## config.mk

```make
export PLATFORM = asap7
export DESIGN_NAME = cdb_scheduler_flat
export DESIGN_NICKNAME = d
export VERILOG_FILES = /design/src/rtl/cdb_scheduler_if.sv /design/src/rtl/cdb_scheduler.sv /design/src/flat_wrapper.sv
export SDC_FILE = /design/constraint.sdc
export NUM_CORES = 1
export LEC_CHECK = 0
export ABC_CLOCK_PERIOD_IN_PS = 380
export BUFFER_PORTS_ARGS = -buffer_cell BUFx2_ASAP7_75t_R
export CELL_PAD_IN_SITES_DETAIL_PLACEMENT = 0
export CELL_PAD_IN_SITES_GLOBAL_PLACEMENT = 2
export CORE_MARGIN = 2.5
export CORE_UTILIZATION = 40
export CORNER = TC
export CTS_CLUSTER_DIAMETER = 20
export DETAILED_ROUTE_END_ITERATION = 10
export HOLD_SLACK_MARGIN = 15.0
export PLACE_DENSITY_LB_ADDON = 0.1
export SYNTH_ARGS = -nofsm -noshare
export SYNTH_HDL_FRONTEND = slang
export SYNTH_SLANG_ARGS = --single-unit
```

## constraint.sdc

```tcl
# times in ps, capacitances in fF
create_clock -name clk -period 380 [get_ports clk]
set_input_delay 38 -clock clk [delete_from_list [all_inputs] [get_ports clk]]
set_output_delay 38 -clock clk [all_outputs]
set_load 2 [all_outputs]
```

## src/rtl/cdb_scheduler_if.sv

```systemverilog
// Request/grant bundle between the CDB scheduler and its requesters.
// Release pulses travel as release_bus since `release` is a reserved word.
interface cdb_scheduler_if #(
    parameter int CDB_COUNT = 2,
    parameter int REQ_COUNT = 4
);
    logic [REQ_COUNT-1:0]   req;
    logic [REQ_COUNT-1:0]   release_bus;
    logic [4*CDB_COUNT-1:0] select;
    logic [REQ_COUNT-1:0]   granted;
    logic [REQ_COUNT-1:0]   revoked;

    modport master (
        output req,
        output release_bus,
        input  select,
        input  granted,
        input  revoked
    );

    modport slave (
        input  req,
        input  release_bus,
        output select,
        output granted,
        output revoked
    );
endinterface

```

## src/rtl/cdb_scheduler.sv

```systemverilog
// Round-robin owner allocation of the common data buses with level-held
// ownership, owner release and hold-time revocation when others starve.
module cdb_scheduler #(
    parameter int CDB_COUNT = 2,
    parameter int REQ_COUNT = 4,
    parameter int HOLD_MAX  = 8
) (
    input  logic            clk,
    input  logic            reset,
    cdb_scheduler_if.slave  bus
);
    localparam int unsigned NREQ  = REQ_COUNT;
    localparam int          RR_W  = (REQ_COUNT > 1) ? $clog2(REQ_COUNT) : 1;
    localparam int          CNT_W = $clog2(HOLD_MAX + 1) + 1;
    localparam logic [CNT_W-1:0] HOLD_LIM = CNT_W'(HOLD_MAX);

    typedef enum logic {BUS_FREE, BUS_OWNED} bus_state_t;

    bus_state_t           state    [CDB_COUNT];
    logic [3:0]           owner    [CDB_COUNT];
    logic [CNT_W-1:0]     hold_cnt [CDB_COUNT];
    logic [RR_W-1:0]      rr;
    logic [REQ_COUNT-1:0] granted_q;
    logic [REQ_COUNT-1:0] revoked_q;

    logic [REQ_COUNT-1:0] owner_oh [CDB_COUNT];
    logic [REQ_COUNT-1:0] eligible;
    logic                 any_eligible;
    logic [CDB_COUNT-1:0] rel_hit;
    logic [CDB_COUNT-1:0] rev_hit;
    logic [REQ_COUNT-1:0] freed_mask;
    logic [REQ_COUNT-1:0] revoked_mask;

    logic [REQ_COUNT-1:0] elig_rot;
    logic [CDB_COUNT-1:0] alloc_hit;
    logic [3:0]           alloc_addr [CDB_COUNT];
    logic [REQ_COUNT-1:0] grant_mask;
    logic [RR_W-1:0]      rr_next;
    int unsigned          idx;
    int unsigned          nxt;
    logic                 placed;

    // Owners are never eligible, so releasing/revoked units drop out implicitly.
    always_comb begin
        eligible     = bus.req & ~granted_q;
        any_eligible = |eligible;
        rel_hit      = '0;
        rev_hit      = '0;
        freed_mask   = '0;
        revoked_mask = '0;
        for (int unsigned k = 0; k < CDB_COUNT; k++) begin
            owner_oh[k] = '0;
            for (int unsigned i = 0; i < NREQ; i++) begin
                if (owner[k] == 4'(i + 1)) owner_oh[k][i] = 1'b1;
            end
            if (state[k] == BUS_OWNED) begin
                rel_hit[k] = |(owner_oh[k] & bus.release_bus);
                rev_hit[k] = (HOLD_MAX != 0) && !rel_hit[k] &&
                             (hold_cnt[k] == HOLD_LIM) && any_eligible;
            end
            if (rel_hit[k] || rev_hit[k]) freed_mask   = freed_mask | owner_oh[k];
            if (rev_hit[k])               revoked_mask = revoked_mask | owner_oh[k];
        end
    end

    // elig_rot[j] is the eligibility of requester (rr + j) mod REQ_COUNT.
    always_comb begin
        elig_rot   = REQ_COUNT'({eligible, eligible} >> rr);
        alloc_hit  = '0;
        grant_mask = '0;
        rr_next    = rr;
        idx        = 0;
        nxt        = 0;
        placed     = 1'b0;
        for (int unsigned k = 0; k < CDB_COUNT; k++) alloc_addr[k] = '0;
        for (int unsigned j = 0; j < NREQ; j++) begin
            idx = 32'(rr) + j;
            if (idx >= NREQ) idx = idx - NREQ;
            placed = 1'b0;
            if (elig_rot[j]) begin
                for (int unsigned k = 0; k < CDB_COUNT; k++) begin
                    if (!placed && state[k] == BUS_FREE && !alloc_hit[k]) begin
                        alloc_hit[k]  = 1'b1;
                        alloc_addr[k] = 4'(idx + 1);
                        placed        = 1'b1;
                    end
                end
            end
            if (placed) begin
                for (int unsigned i = 0; i < NREQ; i++) begin
                    if (i == idx) grant_mask[i] = 1'b1;
                end
                nxt     = (idx + 1 == NREQ) ? 0 : idx + 1;
                rr_next = RR_W'(nxt);
            end
        end
    end

    always_ff @(posedge clk or posedge reset) begin
        if (reset) begin
            rr        <= '0;
            granted_q <= '0;
            revoked_q <= '0;
            for (int unsigned k = 0; k < CDB_COUNT; k++) begin
                state[k]    <= BUS_FREE;
                owner[k]    <= '0;
                hold_cnt[k] <= '0;
            end
        end else begin
            rr        <= rr_next;
            granted_q <= (granted_q & ~freed_mask) | grant_mask;
            revoked_q <= revoked_mask;
            for (int unsigned k = 0; k < CDB_COUNT; k++) begin
                if (rel_hit[k] || rev_hit[k]) begin
                    state[k]    <= BUS_FREE;
                    owner[k]    <= '0;
                    hold_cnt[k] <= '0;
                end else if (alloc_hit[k]) begin
                    state[k]    <= BUS_OWNED;
                    owner[k]    <= alloc_addr[k];
                    hold_cnt[k] <= CNT_W'(1);
                end else if (state[k] == BUS_OWNED && HOLD_MAX != 0 &&
                             hold_cnt[k] != HOLD_LIM) begin
                    hold_cnt[k] <= hold_cnt[k] + CNT_W'(1);
                end
            end
        end
    end

    always_comb begin
        bus.select = '0;
        for (int unsigned k = 0; k < CDB_COUNT; k++) bus.select[4*k +: 4] = owner[k];
    end

    assign bus.granted = granted_q;
    assign bus.revoked = revoked_q;
endmodule

```

## src/flat_wrapper.sv

```systemverilog
// flat-port wrapper written by rule: the top's interface ports become plain ports
module cdb_scheduler_flat 
#(
    parameter int CDB_COUNT = 2,
    parameter int REQ_COUNT = 4,
    parameter int HOLD_MAX  = 8
)
  (clk, reset, bus_req, bus_release_bus, bus_select, bus_granted, bus_revoked);
  cdb_scheduler_if #(.CDB_COUNT(CDB_COUNT), .REQ_COUNT(REQ_COUNT)) bus_i ();
  input  logic clk;
  input  logic reset;
  input wire logic [$bits(bus_i.req)-1:0] bus_req;
  input wire logic [$bits(bus_i.release_bus)-1:0] bus_release_bus;
  output wire logic [$bits(bus_i.select)-1:0] bus_select;
  output wire logic [$bits(bus_i.granted)-1:0] bus_granted;
  output wire logic [$bits(bus_i.revoked)-1:0] bus_revoked;
  assign bus_i.req = bus_req;
  assign bus_i.release_bus = bus_release_bus;
  assign bus_select = bus_i.select;
  assign bus_granted = bus_i.granted;
  assign bus_revoked = bus_i.revoked;
  cdb_scheduler #(.CDB_COUNT(CDB_COUNT), .REQ_COUNT(REQ_COUNT), .HOLD_MAX(HOLD_MAX)) u_core (.clk(clk), .reset(reset), .bus(bus_i));
endmodule
```

==> metrics.md, run 1 <==
| Metric | Value |
|---|---|
| Internal reg-to-reg setup slack | `10 ps` |
| # setup viols final | `0` |
| Slew headroom | `24.3%` |
| M3 usage | `9.75%` |
| Leakage power | `39.9 nW` |
| Worst Path Class, Setup | `flip-flop to flip-flop` |
| VDD IR max | `1250 uV` |
| Crit path max fanout | `16` |
| Routed via count | `2885` |
| Core area | `87.2 sq um` |
| RSZ-0062 raised after global routing | `no` |
| Row cnt | `34` |
| Fin crit share | `97.4%` |
| Wirelength, routed | `856 um` |
| Placement Cell Area | `41.3 sq um` |
| Post_cts resized | `0` |
| Main synth FF type | `DFFASRHQNx1` |
| PD cells | `2510 nW/um^2` |
| Worst endpoint required time | `419 ps` |
| Share of layout cells above drive strength 1 | `32.9%` |
| Yosys reg bits | `28` |
| CTS H-tree depth | `1` |
| Vias in the first global route | `2549` |
| CTS max path bufs | `2` |
| Post-CTS setup buffer count | `0` |
| Async S/R FF share, synth | `100%` |
| M4 WL | `62 um` |
| Nets | `345` |
| Final WS setup | `9.94 ps` |
| RD Place Congestion | `0.563` |
| Vias per inst | `7.18` |
| Final period demand of the worst path | `370 ps` |
| Largest net degree at the start of global routing | `29` |
| Reg2Reg Capture Point | `u_core.rr[1]$_DFFE_PP0P_` |
| IO Count | `26` |
| Hold Fails Final Rpt | `0` |
| CP startpoint kind | `flip-flop` |
| Non-filler cells, final | `402` |
| Starting Density | `41.8%` |
| Unique masters post-synth | `46` |
| M2 usage | `11.4%` |
| Syn Area/Cell | `0.131 sq um` |
| CTS tree | `built` |
| Die height | `14.5 um` |
| Die width | `14.5 um` |
| GR peak layer | `M2` |
| Setup TNS | `0 ps` |
| Clock latency on the worst-skew pair | `57 ps` |
| Synthesized cell area | `36.4 sq um` |
| Hold_ws | `31.6 ps` |
| Antenna Nets Post-Route | `0` |
| Overall Global Routing Usage | `4.79%` |
| Post-Place Setup Slack | `15.0 ps` |
| F_max | `2700 MHz` |
| M2 wire length | `353 um` |
| Hold Crit Class | `input pin to async pin` |
| Max Cap Viol | `0` |
| Inst Count DP | `398` |
| WL per Instance | `2.13 um` |
| Die area | `212 sq um` |
| Layout fillers | `481` |
| Clock slew at reported path FFs | `55 ps` |
| Post-detail-place hpwl | `692 um` |
| Synthesis warning total | `1` |
| DRT iter0 DRCs | `47` |
| Detail Route M3 WL | `425 um` |
| Worst-Margin Slew | `242 ps` |
| Crit path arrival time | `409 ps` |
| CTS root buf | `BUFx2` |
| Hold_buf cts | `0` |
| Clock sinks | `28` |
| Run status | `finished, final reports clean` |
| Input/output buffers | `23` |
| M4 usage | `1.10%` |
| ANT cells | `0` |
| DRT Pass-1 Iters | `4` |
| Design area | `41.6 sq um` |
| Fin Clk Skew | `8.31 ps` |
| Final slew viol count | `0` |
| CTS Buf Count | `3` |
| Worst r2r src | `u_core.rr[0]$_DFFE_PP0P_` |
| DRC Markers | `0` |
| Layout area overhead | `14.2%` |
| Crit. End Element | `flip-flop` |
| Syn Inst Count | `278` |
| R2R cell count | `8` |
| First-pass GRT wire length | `1340 um` |
| Sequential share of the synthesized area | `29.1%` |
| GR Overflow Total | `0` |
layout by cell type (no fill, tap or decap), types with 8 or more instances in the layout:
master / count
INVx1: 32
DFFASRHQNx1: 28
TIEHIx1: 28
BUFx2: 26
AND3x1: 21
AND4x1: 17
AND2x2: 16
NAND2x1: 15
BUFx3: 14
OA211x2: 10
OR3x1: 10
NOR2x1: 9
AO21x1: 9
OA21x2: 9
AO221x1: 9
AOI21x1: 8
OR4x1: 8
OAI21x1: 8
per-layer routing:
layer  vias to the layer above  share of wire [%]
M6                           0                  0
M3                         133                 50
M4                          14                7.2
M5                           0                1.8
M1                        1104                  -
M2                        1634                 41
M7                           -                  0
cells in the mapped netlist, drive strengths merged (9+ instances only):
cell	count	area, sq um
DFFASRHQN	28	10.6
AO221	9	1.31
AO21	10	0.889
AND4	18	1.85
NAND2	16	1.46
INV	34	1.52
BUF	15	1.50
AND3	21	1.84
OR3	11	0.977
OA21	9	0.919
OA211	10	1.17
AND2	17	1.55
NOR2	9	0.787
kinds of logic (layout without fill, tap and decap cells):
kind of cell    after synthesis  after routing  synth area share [%]
xor+xnor                      7              7                  3.16
simple gates                112            112                  29.2
flops                        28             28                  29.1
other cells                   2             30                 0.240
buf+inv                      49             77                  8.28
compound gates               80             80                  30.0
worst max path at each step:
| stage | start | to | cells past startpoint |
|---|---|---|---|
| floorplan | u_core.bus.granted[2]$_DFF_PP0_ | u_core.rr[0]$_DFFE_PP0P_ | 7 |
| global placement | u_core.rr[0]$_DFFE_PP0P_ | u_core.rr[1]$_DFFE_PP0P_ | 8 |
| detailed placement | u_core.rr[0]$_DFFE_PP0P_ | u_core.rr[1]$_DFFE_PP0P_ | 8 |
| global route | u_core.rr[0]$_DFFE_PP0P_ | u_core.rr[0]$_DFFE_PP0P_ | 8 |
| CTS | u_core.rr[0]$_DFFE_PP0P_ | u_core.rr[1]$_DFFE_PP0P_ | 8 |
| finish | u_core.rr[0]$_DFFE_PP0P_ | u_core.rr[1]$_DFFE_PP0P_ | 8 |
power by group:
group,internal (mW),total [mW],switching [mW]
clock network,0.00944,0.0380,0.0286
logic,0.00127,0.00658,0.00528
registers,0.0598,0.0598,0
total,0.0705,0.104,0.0339
sequential cells by signal, indices dropped and copies added, names as in the netlist:
| register | flops |
|---|---|
| u_core.bus.granted | 4 |
| u_core.bus.revoked | 4 |
| u_core.bus.select | 6 |
| u_core.hold_cnt | 10 |
| u_core.rr | 2 |
| u_core.state | 2 |
worst max-delay path, cell delays in order (launching register included):
cell and delay [ps]:
DFFASRHQNx1 75, BUFx6f 31, AND3x1 23, AOI21x1 30, AO21x2 40, AND4x2 46, AO211x2 41, AO221x1 40
XNOR2x1 23
per-stage QoR:
step	power (mW)	util, %
final	0.104	47.7
after global routing	0.108	47.7
after CTS	0.106	47.7
after detailed placement	0.0688	47.4
after global placement	0.0689	47.4
after floorplan	0.0662	-
final cells by class:
type                    count  area (sq um)  area share, %
inverters                  34          1.52           3.64
well taps                  68          1.98           4.76
repair buffers             39          3.19           7.67
multi-input cells         199          22.7           54.6
clock buffers               3         0.219          0.525
tie cells                  30          1.31           3.15
clock inverters             1        0.0729          0.175
flip-flops and latches     28          10.6           25.5
No activity file was read; power rests on OpenSTA's default activity.
==> inputs of run 2 (changes only) <==
--- a/config.mk
+++ b/config.mk
@@ -7,9 +7,9 @@
 export LEC_CHECK = 0
 export ABC_CLOCK_PERIOD_IN_PS = 380
 export BUFFER_PORTS_ARGS = -buffer_cell BUFx2_ASAP7_75t_R
+export CAP_MARGIN = 30
 export CELL_PAD_IN_SITES_DETAIL_PLACEMENT = 0
 export CELL_PAD_IN_SITES_GLOBAL_PLACEMENT = 2
-export CORE_MARGIN = 2.5
 export CORE_UTILIZATION = 40
 export CORNER = TC
 export CTS_CLUSTER_DIAMETER = 20
==> constraint.sdc (replaced) <==
# times in ps, capacitances in fF
create_clock -name clk -period 380 [get_ports clk]
set_input_delay 38 -clock clk [delete_from_list [all_inputs] [get_ports clk]]
set_output_delay 38 -clock clk [all_outputs]
set_load 5 [all_outputs]
==> run 2 against run 1 <==
Clock skew down 2.2 ps. Register-to-register slack better by 4 ps. Maximum frequency up 1.2%. Cell area up 0.42%. Worst setup slack better by 4.3 ps. Critical path type unchanged. Cell count up 1.0%. Global-route usage up 2.4 points. Routed wire length down 6.7%. Die area down 37%.
==> metrics.md, run 2 (synthesis results as in run 1) <==
| Metric | Value |
|---|---|
| Crit path max fanout | `25 (+9)` |
| Worst r2r src | `u_core.rr[0]$_DFFE_PP0P_` |
| Clock latency on the worst-skew pair | `54 ps (-3 ps)` |
| Crit path cell chain | `BUFx6f, NAND3x1, OA211x2, AO21x2, AND4x2, AO211x2, AO221x1, XNOR2x1` |
| VDD IR max | `1240 uV (-0.43%)` |
| CTS root buf | `BUFx2` |
| CTS tree | `built` |
| CTS Buf Count | `3 (unchanged)` |
| CP bufs+invs | `1 (unchanged)` |
| First-pass GRT wire length | `1260 um (-5.8%)` |
| Clock slew at reported path FFs | `48 ps (-7 ps)` |
| Core area | `89.8 sq um (+2.9%)` |
| Final period demand of the worst path | `366 ps (-4.33 ps)` |
| Row cnt | `35 (+2.9%)` |
| Die height | `11.5 um (-21%)` |
| Max reg flops | `10 (unchanged)` |
| Fin Clk Skew | `6.13 ps (-2.19 ps)` |
| Worst-Margin Slew | `240 ps (-1.82 ps)` |
| Critical path depth | `8 (unchanged)` |
| Run status | `finished, final reports clean` |
| DRT Pass-1 Iters | `4 (unchanged)` |
| Crit path arrival time | `405 ps (-4 ps)` |
| RSZ-0062 raised after global routing | `no` |
| Fin crit share | `96.2% (-1.1 points)` |
| F_max | `2730 MHz (+1.2%)` |
| CP peak stage delay | `69 ps (-6 ps)` |
| Vias per inst | `7.18 (+0.11%)` |
| Worst endpoint required time | `419 ps (about the same)` |
| RD Place Congestion | `0.571 (+1.4%)` |
| Non-filler cells, final | `406 (+1.0%)` |
| Overall Global Routing Usage | `7.15% (+2.4 points)` |
| Largest net degree at the start of global routing | `29 (unchanged)` |
| M2 wire length | `324 um (-8.2%)` |
| Slew headroom | `24.9% (+0.57 points)` |
| DRT iter0 DRCs | `98 (+110%)` |
| Inst Count DP | `399 (+0.25%)` |
| Detail Route M3 WL | `396 um (-6.8%)` |
| Top reg by flops | `u_core.hold_cnt` |
| Hold Crit Class | `input pin to async pin` |
| ANT cells | `0 (unchanged)` |
| Share of layout cells above drive strength 1 | `33.3% (+0.40 points)` |
| Clock sinks | `28 (unchanged)` |
| Slowest cell on the critical path | `DFFASRHQNx1` |
| WL per Instance | `1.97 um (-7.6%)` |
| DRC Markers | `0 (unchanged)` |
| IO Count | `26 (unchanged)` |
| Post-Place Setup Slack | `13.7 ps (-1.38 ps)` |
| Setup TNS | `0 ps (unchanged)` |
| Crit. End Element | `flip-flop` |
| Placement Cell Area | `41.2 sq um (-0.21%)` |
| Crit-path leading delay family | `compound AO/OA/AOI/OAI gates` |
| Post-detail-place hpwl | `630 um (-9.0%)` |
| Hold_ws | `34.9 ps (+3.27 ps)` |
| Starting Density | `40.6% (-1.2 points)` |
| Wirelength, routed | `799 um (-6.7%)` |
| CTS max path bufs | `2 (unchanged)` |
| Final slew viol count | `0 (unchanged)` |
| Vias in the first global route | `2634 (+3.3%)` |
| Input/output buffers | `23 (unchanged)` |
| CTS H-tree depth | `1 (unchanged)` |
| Hold_buf cts | `0 (unchanged)` |
| Layout area overhead | `14.7%` |
| Hold Fails Final Rpt | `0 (unchanged)` |
| Die area | `133 sq um (-37%)` |
| Reg2Reg Capture Point | `u_core.rr[0]$_DFFE_PP0P_` |
| R2R cell count | `8 (unchanged)` |
| M4 WL | `60 um (-3.2%)` |
| Crit path launch | `u_core.rr[0]$_DFFE_PP0P_` |
| # setup viols final | `0 (unchanged)` |
| Most frequent cells in the layout | `32 x INVx1, 28 x DFFASRHQNx1, 28 x TIEHIx1` |
| Routed via count | `2917 (+1.1%)` |
| Worst setup path end | `u_core.rr[0]$_DFFE_PP0P_` |
| PD cells | `2480 nW/um^2 (-1.3%)` |
| Most common cell after layout, fill and taps aside | `INVx1` |
| Die width | `11.5 um (-21%)` |
| GR Overflow Total | `0 (unchanged)` |
| Nets | `347 (+0.58%)` |
| Max Cap Viol | `0 (unchanged)` |
| Internal reg-to-reg setup slack | `14 ps (+4 ps)` |
| Antenna Nets Post-Route | `0 (unchanged)` |
| Final WS setup | `14.3 ps (+4.33 ps)` |
| CP startpoint kind | `flip-flop` |
| Leakage power | `40.1 nW (+0.57%)` |
| Worst Path Class, Setup | `flip-flop to flip-flop` |
| Design area | `41.8 sq um (+0.42%)` |
run 2: cell types whose count changed in the layout (fill, tap and decap cells not counted):
cell    delta
BUFx3      +3
BUFx6f     -1
run 2: stage by stage:
| stage | util [%] | power, mW |
|---|---|---|
| 2_1_floorplan | - | 0.0666 |
| 3_3_place_gp | 45.9 | 0.0692 |
| 3_5_place_dp | 45.9 | 0.0692 |
| 4_1_cts | 46.3 | 0.104 |
| 5_1_grt | 46.5 | 0.107 |
| 6_report | 46.5 | 0.103 |
run 2: how the worst min path moves through the flow:
| stage | from | to | slack [ps] | cells past startpoint |
|---|---|---|---|---|
| floorplan | u_core.bus.select[5]$_DFFE_PP0P_ | u_core.bus.select[5]$_DFFE_PP0P_ | 66 | 1 |
| global placement | u_core.hold_cnt[3]$_DFFE_PP0P_ | u_core.hold_cnt[3]$_DFFE_PP0P_ | 74 | 2 |
| detailed placement | u_core.bus.select[5]$_DFFE_PP0P_ | u_core.bus.select[5]$_DFFE_PP0P_ | 74 | 2 |
| CTS | reset | u_core.bus.revoked[2]$_DFF_PP0_ | 41 | 2 |
| global route | reset | u_core.bus.revoked[2]$_DFF_PP0_ | 42 | 2 |
| finish | reset | u_core.bus.revoked[2]$_DFF_PP0_ | 35 | 2 |
run 2: power breakdown:
part / internal [mW] / switching (mW) / total (mW)
registers: 0.0598 / 0 / 0.0598
clock network: 0.00942 / 0.0273 / 0.0367
logic: 0.00127 / 0.00562 / 0.00692
run 2: area by class of cell:
cell class	count	area (sq um)
well taps	70	2.04
repair buffers	41	3.31
fillers	481	48.0
tie cells	30	1.31
clock inverters	1	0.0729
clock buffers	3	0.219
flip-flops and latches	28	10.6
inverters	34	1.52
multi-input cells	199	22.7
run 2: what timing repair did:
action,CTS,global route
setup buffers,0,3
gates resized for setup,0,0
setup endpoints to repair,0,1
run 2: metal layers:
layer  vias to the layer above  share of wire [%]  track usage, %
M1                        1109                  -               -
M2                        1632                 41            17.3
M3                         156                 50            14.6
M4                          20                7.5            1.31
M5                           0                2.3            1.39
M6                           0                  0               0
M7                           -                  0               0
==> inputs of run 3 (changes only) <==
--- a/config.mk
+++ b/config.mk
@@ -9,8 +9,8 @@
 export BUFFER_PORTS_ARGS = -buffer_cell BUFx2_ASAP7_75t_R
 export CAP_MARGIN = 30
 export CELL_PAD_IN_SITES_DETAIL_PLACEMENT = 0
-export CELL_PAD_IN_SITES_GLOBAL_PLACEMENT = 2
-export CORE_UTILIZATION = 40
+export CELL_PAD_IN_SITES_GLOBAL_PLACEMENT = 1
+export CORE_UTILIZATION = 48
 export CORNER = TC
 export CTS_CLUSTER_DIAMETER = 20
 export DETAILED_ROUTE_END_ITERATION = 10
==> run 3 against run 2 <==
Cell count fell by 2.7%. Cell area fell by 0.80%. Die area fell by 14%. Register-to-register slack got worse by 2 ps. Non-clock buffer count fell by 3. Worst setup slack got worse by 2.4 ps. Maximum frequency fell by 0.64%. Global-route usage rose by 1.3 points. Sequential power barely moved. Critical path depth did not move. Highest routed layer unchanged.
==> metrics.md, run 3 (synthesis results as in run 1) <==
| Metric | Value |
|---|---|
| CP startpoint kind | `flip-flop` |
| Final WS setup | `11.9 ps (-2.37 ps)` |
| R2R cell count | `8 (unchanged)` |
| Run status | `finished, final reports clean` |
| Post-detail-place hpwl | `615 um (-2.4%)` |
| First-pass GRT wire length | `1240 um (-2.1%)` |
| PD cells | `2630 nW/um^2 (+6.2%)` |
| Largest net degree at the start of global routing | `29 (unchanged)` |
| Row cnt | `31 (-11%)` |
| Post-CTS setup buffer count | `0 (unchanged)` |
| Final period demand of the worst path | `368 ps (+2.37 ps)` |
| CTS Buf Count | `3 (unchanged)` |
| Crit. End Element | `flip-flop` |
| Clock latency on the worst-skew pair | `52 ps (-2 ps)` |
| Area of the multi-input gates | `22.7 sq um (unchanged)` |
| F_max | `2720 MHz (-0.64%)` |
| Setup TNS | `0 ps (unchanged)` |
| Detail Route M3 WL | `404 um (+2.0%)` |
| Die area | `115 sq um (-14%)` |
| Fin crit share | `96.9% (+0.62 points)` |
| Post_cts resized | `0 (unchanged)` |
| Most frequent cells in the layout | `32 x INVx1, 28 x DFFASRHQNx1, 28 x TIEHIx1` |
| Hold Crit Class | `input pin to async pin` |
| Routed via count | `2930 (+0.45%)` |
| Slowest cell on the critical path | `DFFASRHQNx1` |
| DRC Markers | `0 (unchanged)` |
| Slew headroom | `25.4% (+0.52 points)` |
| Top reg by flops | `u_core.hold_cnt` |
| Hold_buf cts | `0 (unchanged)` |
| Crit path arrival time | `406 ps (about the same)` |
| FF+latch area | `10.6 sq um (unchanged)` |
| CTS H-tree depth | `1 (unchanged)` |
| CP bufs+invs | `1 (unchanged)` |
| Most common cell after layout, fill and taps aside | `INVx1` |
| M2 wire length | `278 um (-14%)` |
| Worst endpoint required time | `418 ps (about the same)` |
| WL per Instance | `1.99 um (+0.98%)` |
| DRT iter0 DRCs | `69 (-30%)` |
| Fin Clk Skew | `5.03 ps (-1.10 ps)` |
| Layout fillers | `403 (-16%)` |
| RSZ-0062 raised after global routing | `no` |
| Layout area overhead | `13.8%` |
| Hold Fails Final Rpt | `0 (unchanged)` |
| # setup viols final | `0 (unchanged)` |
| Share of layout cells above drive strength 1 | `32.7% (-0.60 points)` |
| ANT cells | `0 (unchanged)` |
| Die width | `10.7 um (-7.2%)` |
| CTS tree | `built` |
| Starting Density | `50.4% (+9.8 points)` |
| Vias in the first global route | `2515 (-4.5%)` |
| RD Place Congestion | `0.607 (+6.3%)` |
| Die height | `10.7 um (-7.2%)` |
| Crit path cell chain | `BUFx3, AND3x1, AOI21x1, AO21x2, AND4x2, AO211x2, AO221x1, XNOR2x1` |
| Vias per inst | `7.42 (+3.2%)` |
| VDD IR max | `1750 uV (+41%)` |
| Final slew viol count | `0 (unchanged)` |
| Clock sinks | `28 (unchanged)` |
| M4 WL | `87 um (+45%)` |
| Post-Place Setup Slack | `11.4 ps (-2.20 ps)` |
| GR Overflow Total | `0 (unchanged)` |
| Core area | `72.3 sq um (-19%)` |
| CP peak stage delay | `82 ps (+13 ps)` |
| Antenna Nets Post-Route | `0 (unchanged)` |
| Critical path depth | `8 (unchanged)` |
| Clock slew at reported path FFs | `45 ps (-3 ps)` |
| Max reg flops | `10 (unchanged)` |
| CTS root buf | `BUFx2` |
| Wirelength, routed | `785 um (-1.8%)` |
| DRT Pass-1 Iters | `4 (unchanged)` |
| Leakage power | `39.8 nW (-0.70%)` |
| Worst Path Class, Setup | `flip-flop to flip-flop` |
| Nets | `344 (-0.86%)` |
| CTS max path bufs | `2 (unchanged)` |
| Worst-Margin Slew | `239 ps (-1.66 ps)` |
| Max Cap Viol | `0 (unchanged)` |
| Crit path max fanout | `8 (-68%)` |
| Input/output buffers | `23 (unchanged)` |
| Crit-path leading delay family | `compound AO/OA/AOI/OAI gates` |
| IO Count | `26 (unchanged)` |
| Overall Global Routing Usage | `8.46% (+1.3 points)` |
-- run 3: cell types whose count changed in the layout (fill, tap and decap cells not counted) --
cell    before  now
BUFx8        0    1
INVx3        1    0
BUFx6f       1    2
BUFx3       17   13
-- run 3: power by group --
| group | switching (mW) | leakage (nW) | internal [mW] | total, mW |
|---|---|---|---|---|
| sequential | 0 | 4.87 | 0.0598 | 0.0598 |
| combinational | 0.00563 | 34.5 | 0.00127 | 0.00693 |
| clock | 0.0252 | 0.443 | 0.0170 | 0.0422 |
| total | 0.0308 | 39.8 | 0.0781 | 0.109 |
-- run 3: path summary, 6_finish.rpt --
| kind | endpoint | start | slack [ps] |
|---|---|---|---|
| hold reg to reg | u_core.bus.select[5]$_DFFE_PP0P_ | u_core.bus.select[5]$_DFFE_PP0P_ | 68 |
| setup reg to reg | u_core.rr[0]$_DFFE_PP0P_ | u_core.rr[0]$_DFFE_PP0P_ | 12 |
| min in group clk | u_core.hold_cnt[5]$_DFFE_PP0P_ | bus_release_bus[0] | 56 |
| setup / recovery | u_core.rr[0]$_DFFE_PP0P_ | u_core.rr[0]$_DFFE_PP0P_ | 12 |
| max in group asynchronous | u_core.state[1]$_DFFE_PP0P_ | reset | 298 |
| hold / removal | u_core.bus.select[2]$_DFFE_PP0P_ | reset | 36 |
-- run 3: final cells by class --
type,instances,share of cell area [%]
inverter,34,3.66
multi-input combinational,199,54.8
tap,62,4.36
sequential,28,25.6
timing repair buffer,38,7.49
tie,30,3.16
clock buffer,4,0.949
-- run 3: routing by layer --
layer | share of wire (%) | GRT usage [%]
M4 | 11 | 1.59
M5 | 1.9 | 1.46
M2 | 35 | 20.6
M7 | 0 | 0
M6 | 0 | 0
M3 | 51 | 17.2
-- run 3: metrics by stage --
step / hold slack, ps / instances / cell area [sq um] / util (%) / power (mW)
floorplan: 65.7 / 306 / 37.7 / - / 0.0666
global placement: 70.7 / 389 / 40.9 / 56.6 / 0.0691
detailed placement: 69.9 / 389 / 40.9 / 56.6 / 0.0691
CTS: 41.6 / 393 / 41.3 / 57.1 / 0.110
global route: 43.0 / 395 / 41.5 / 57.3 / 0.112
finish: 36.0 / 395 / 41.5 / 57.3 / 0.109
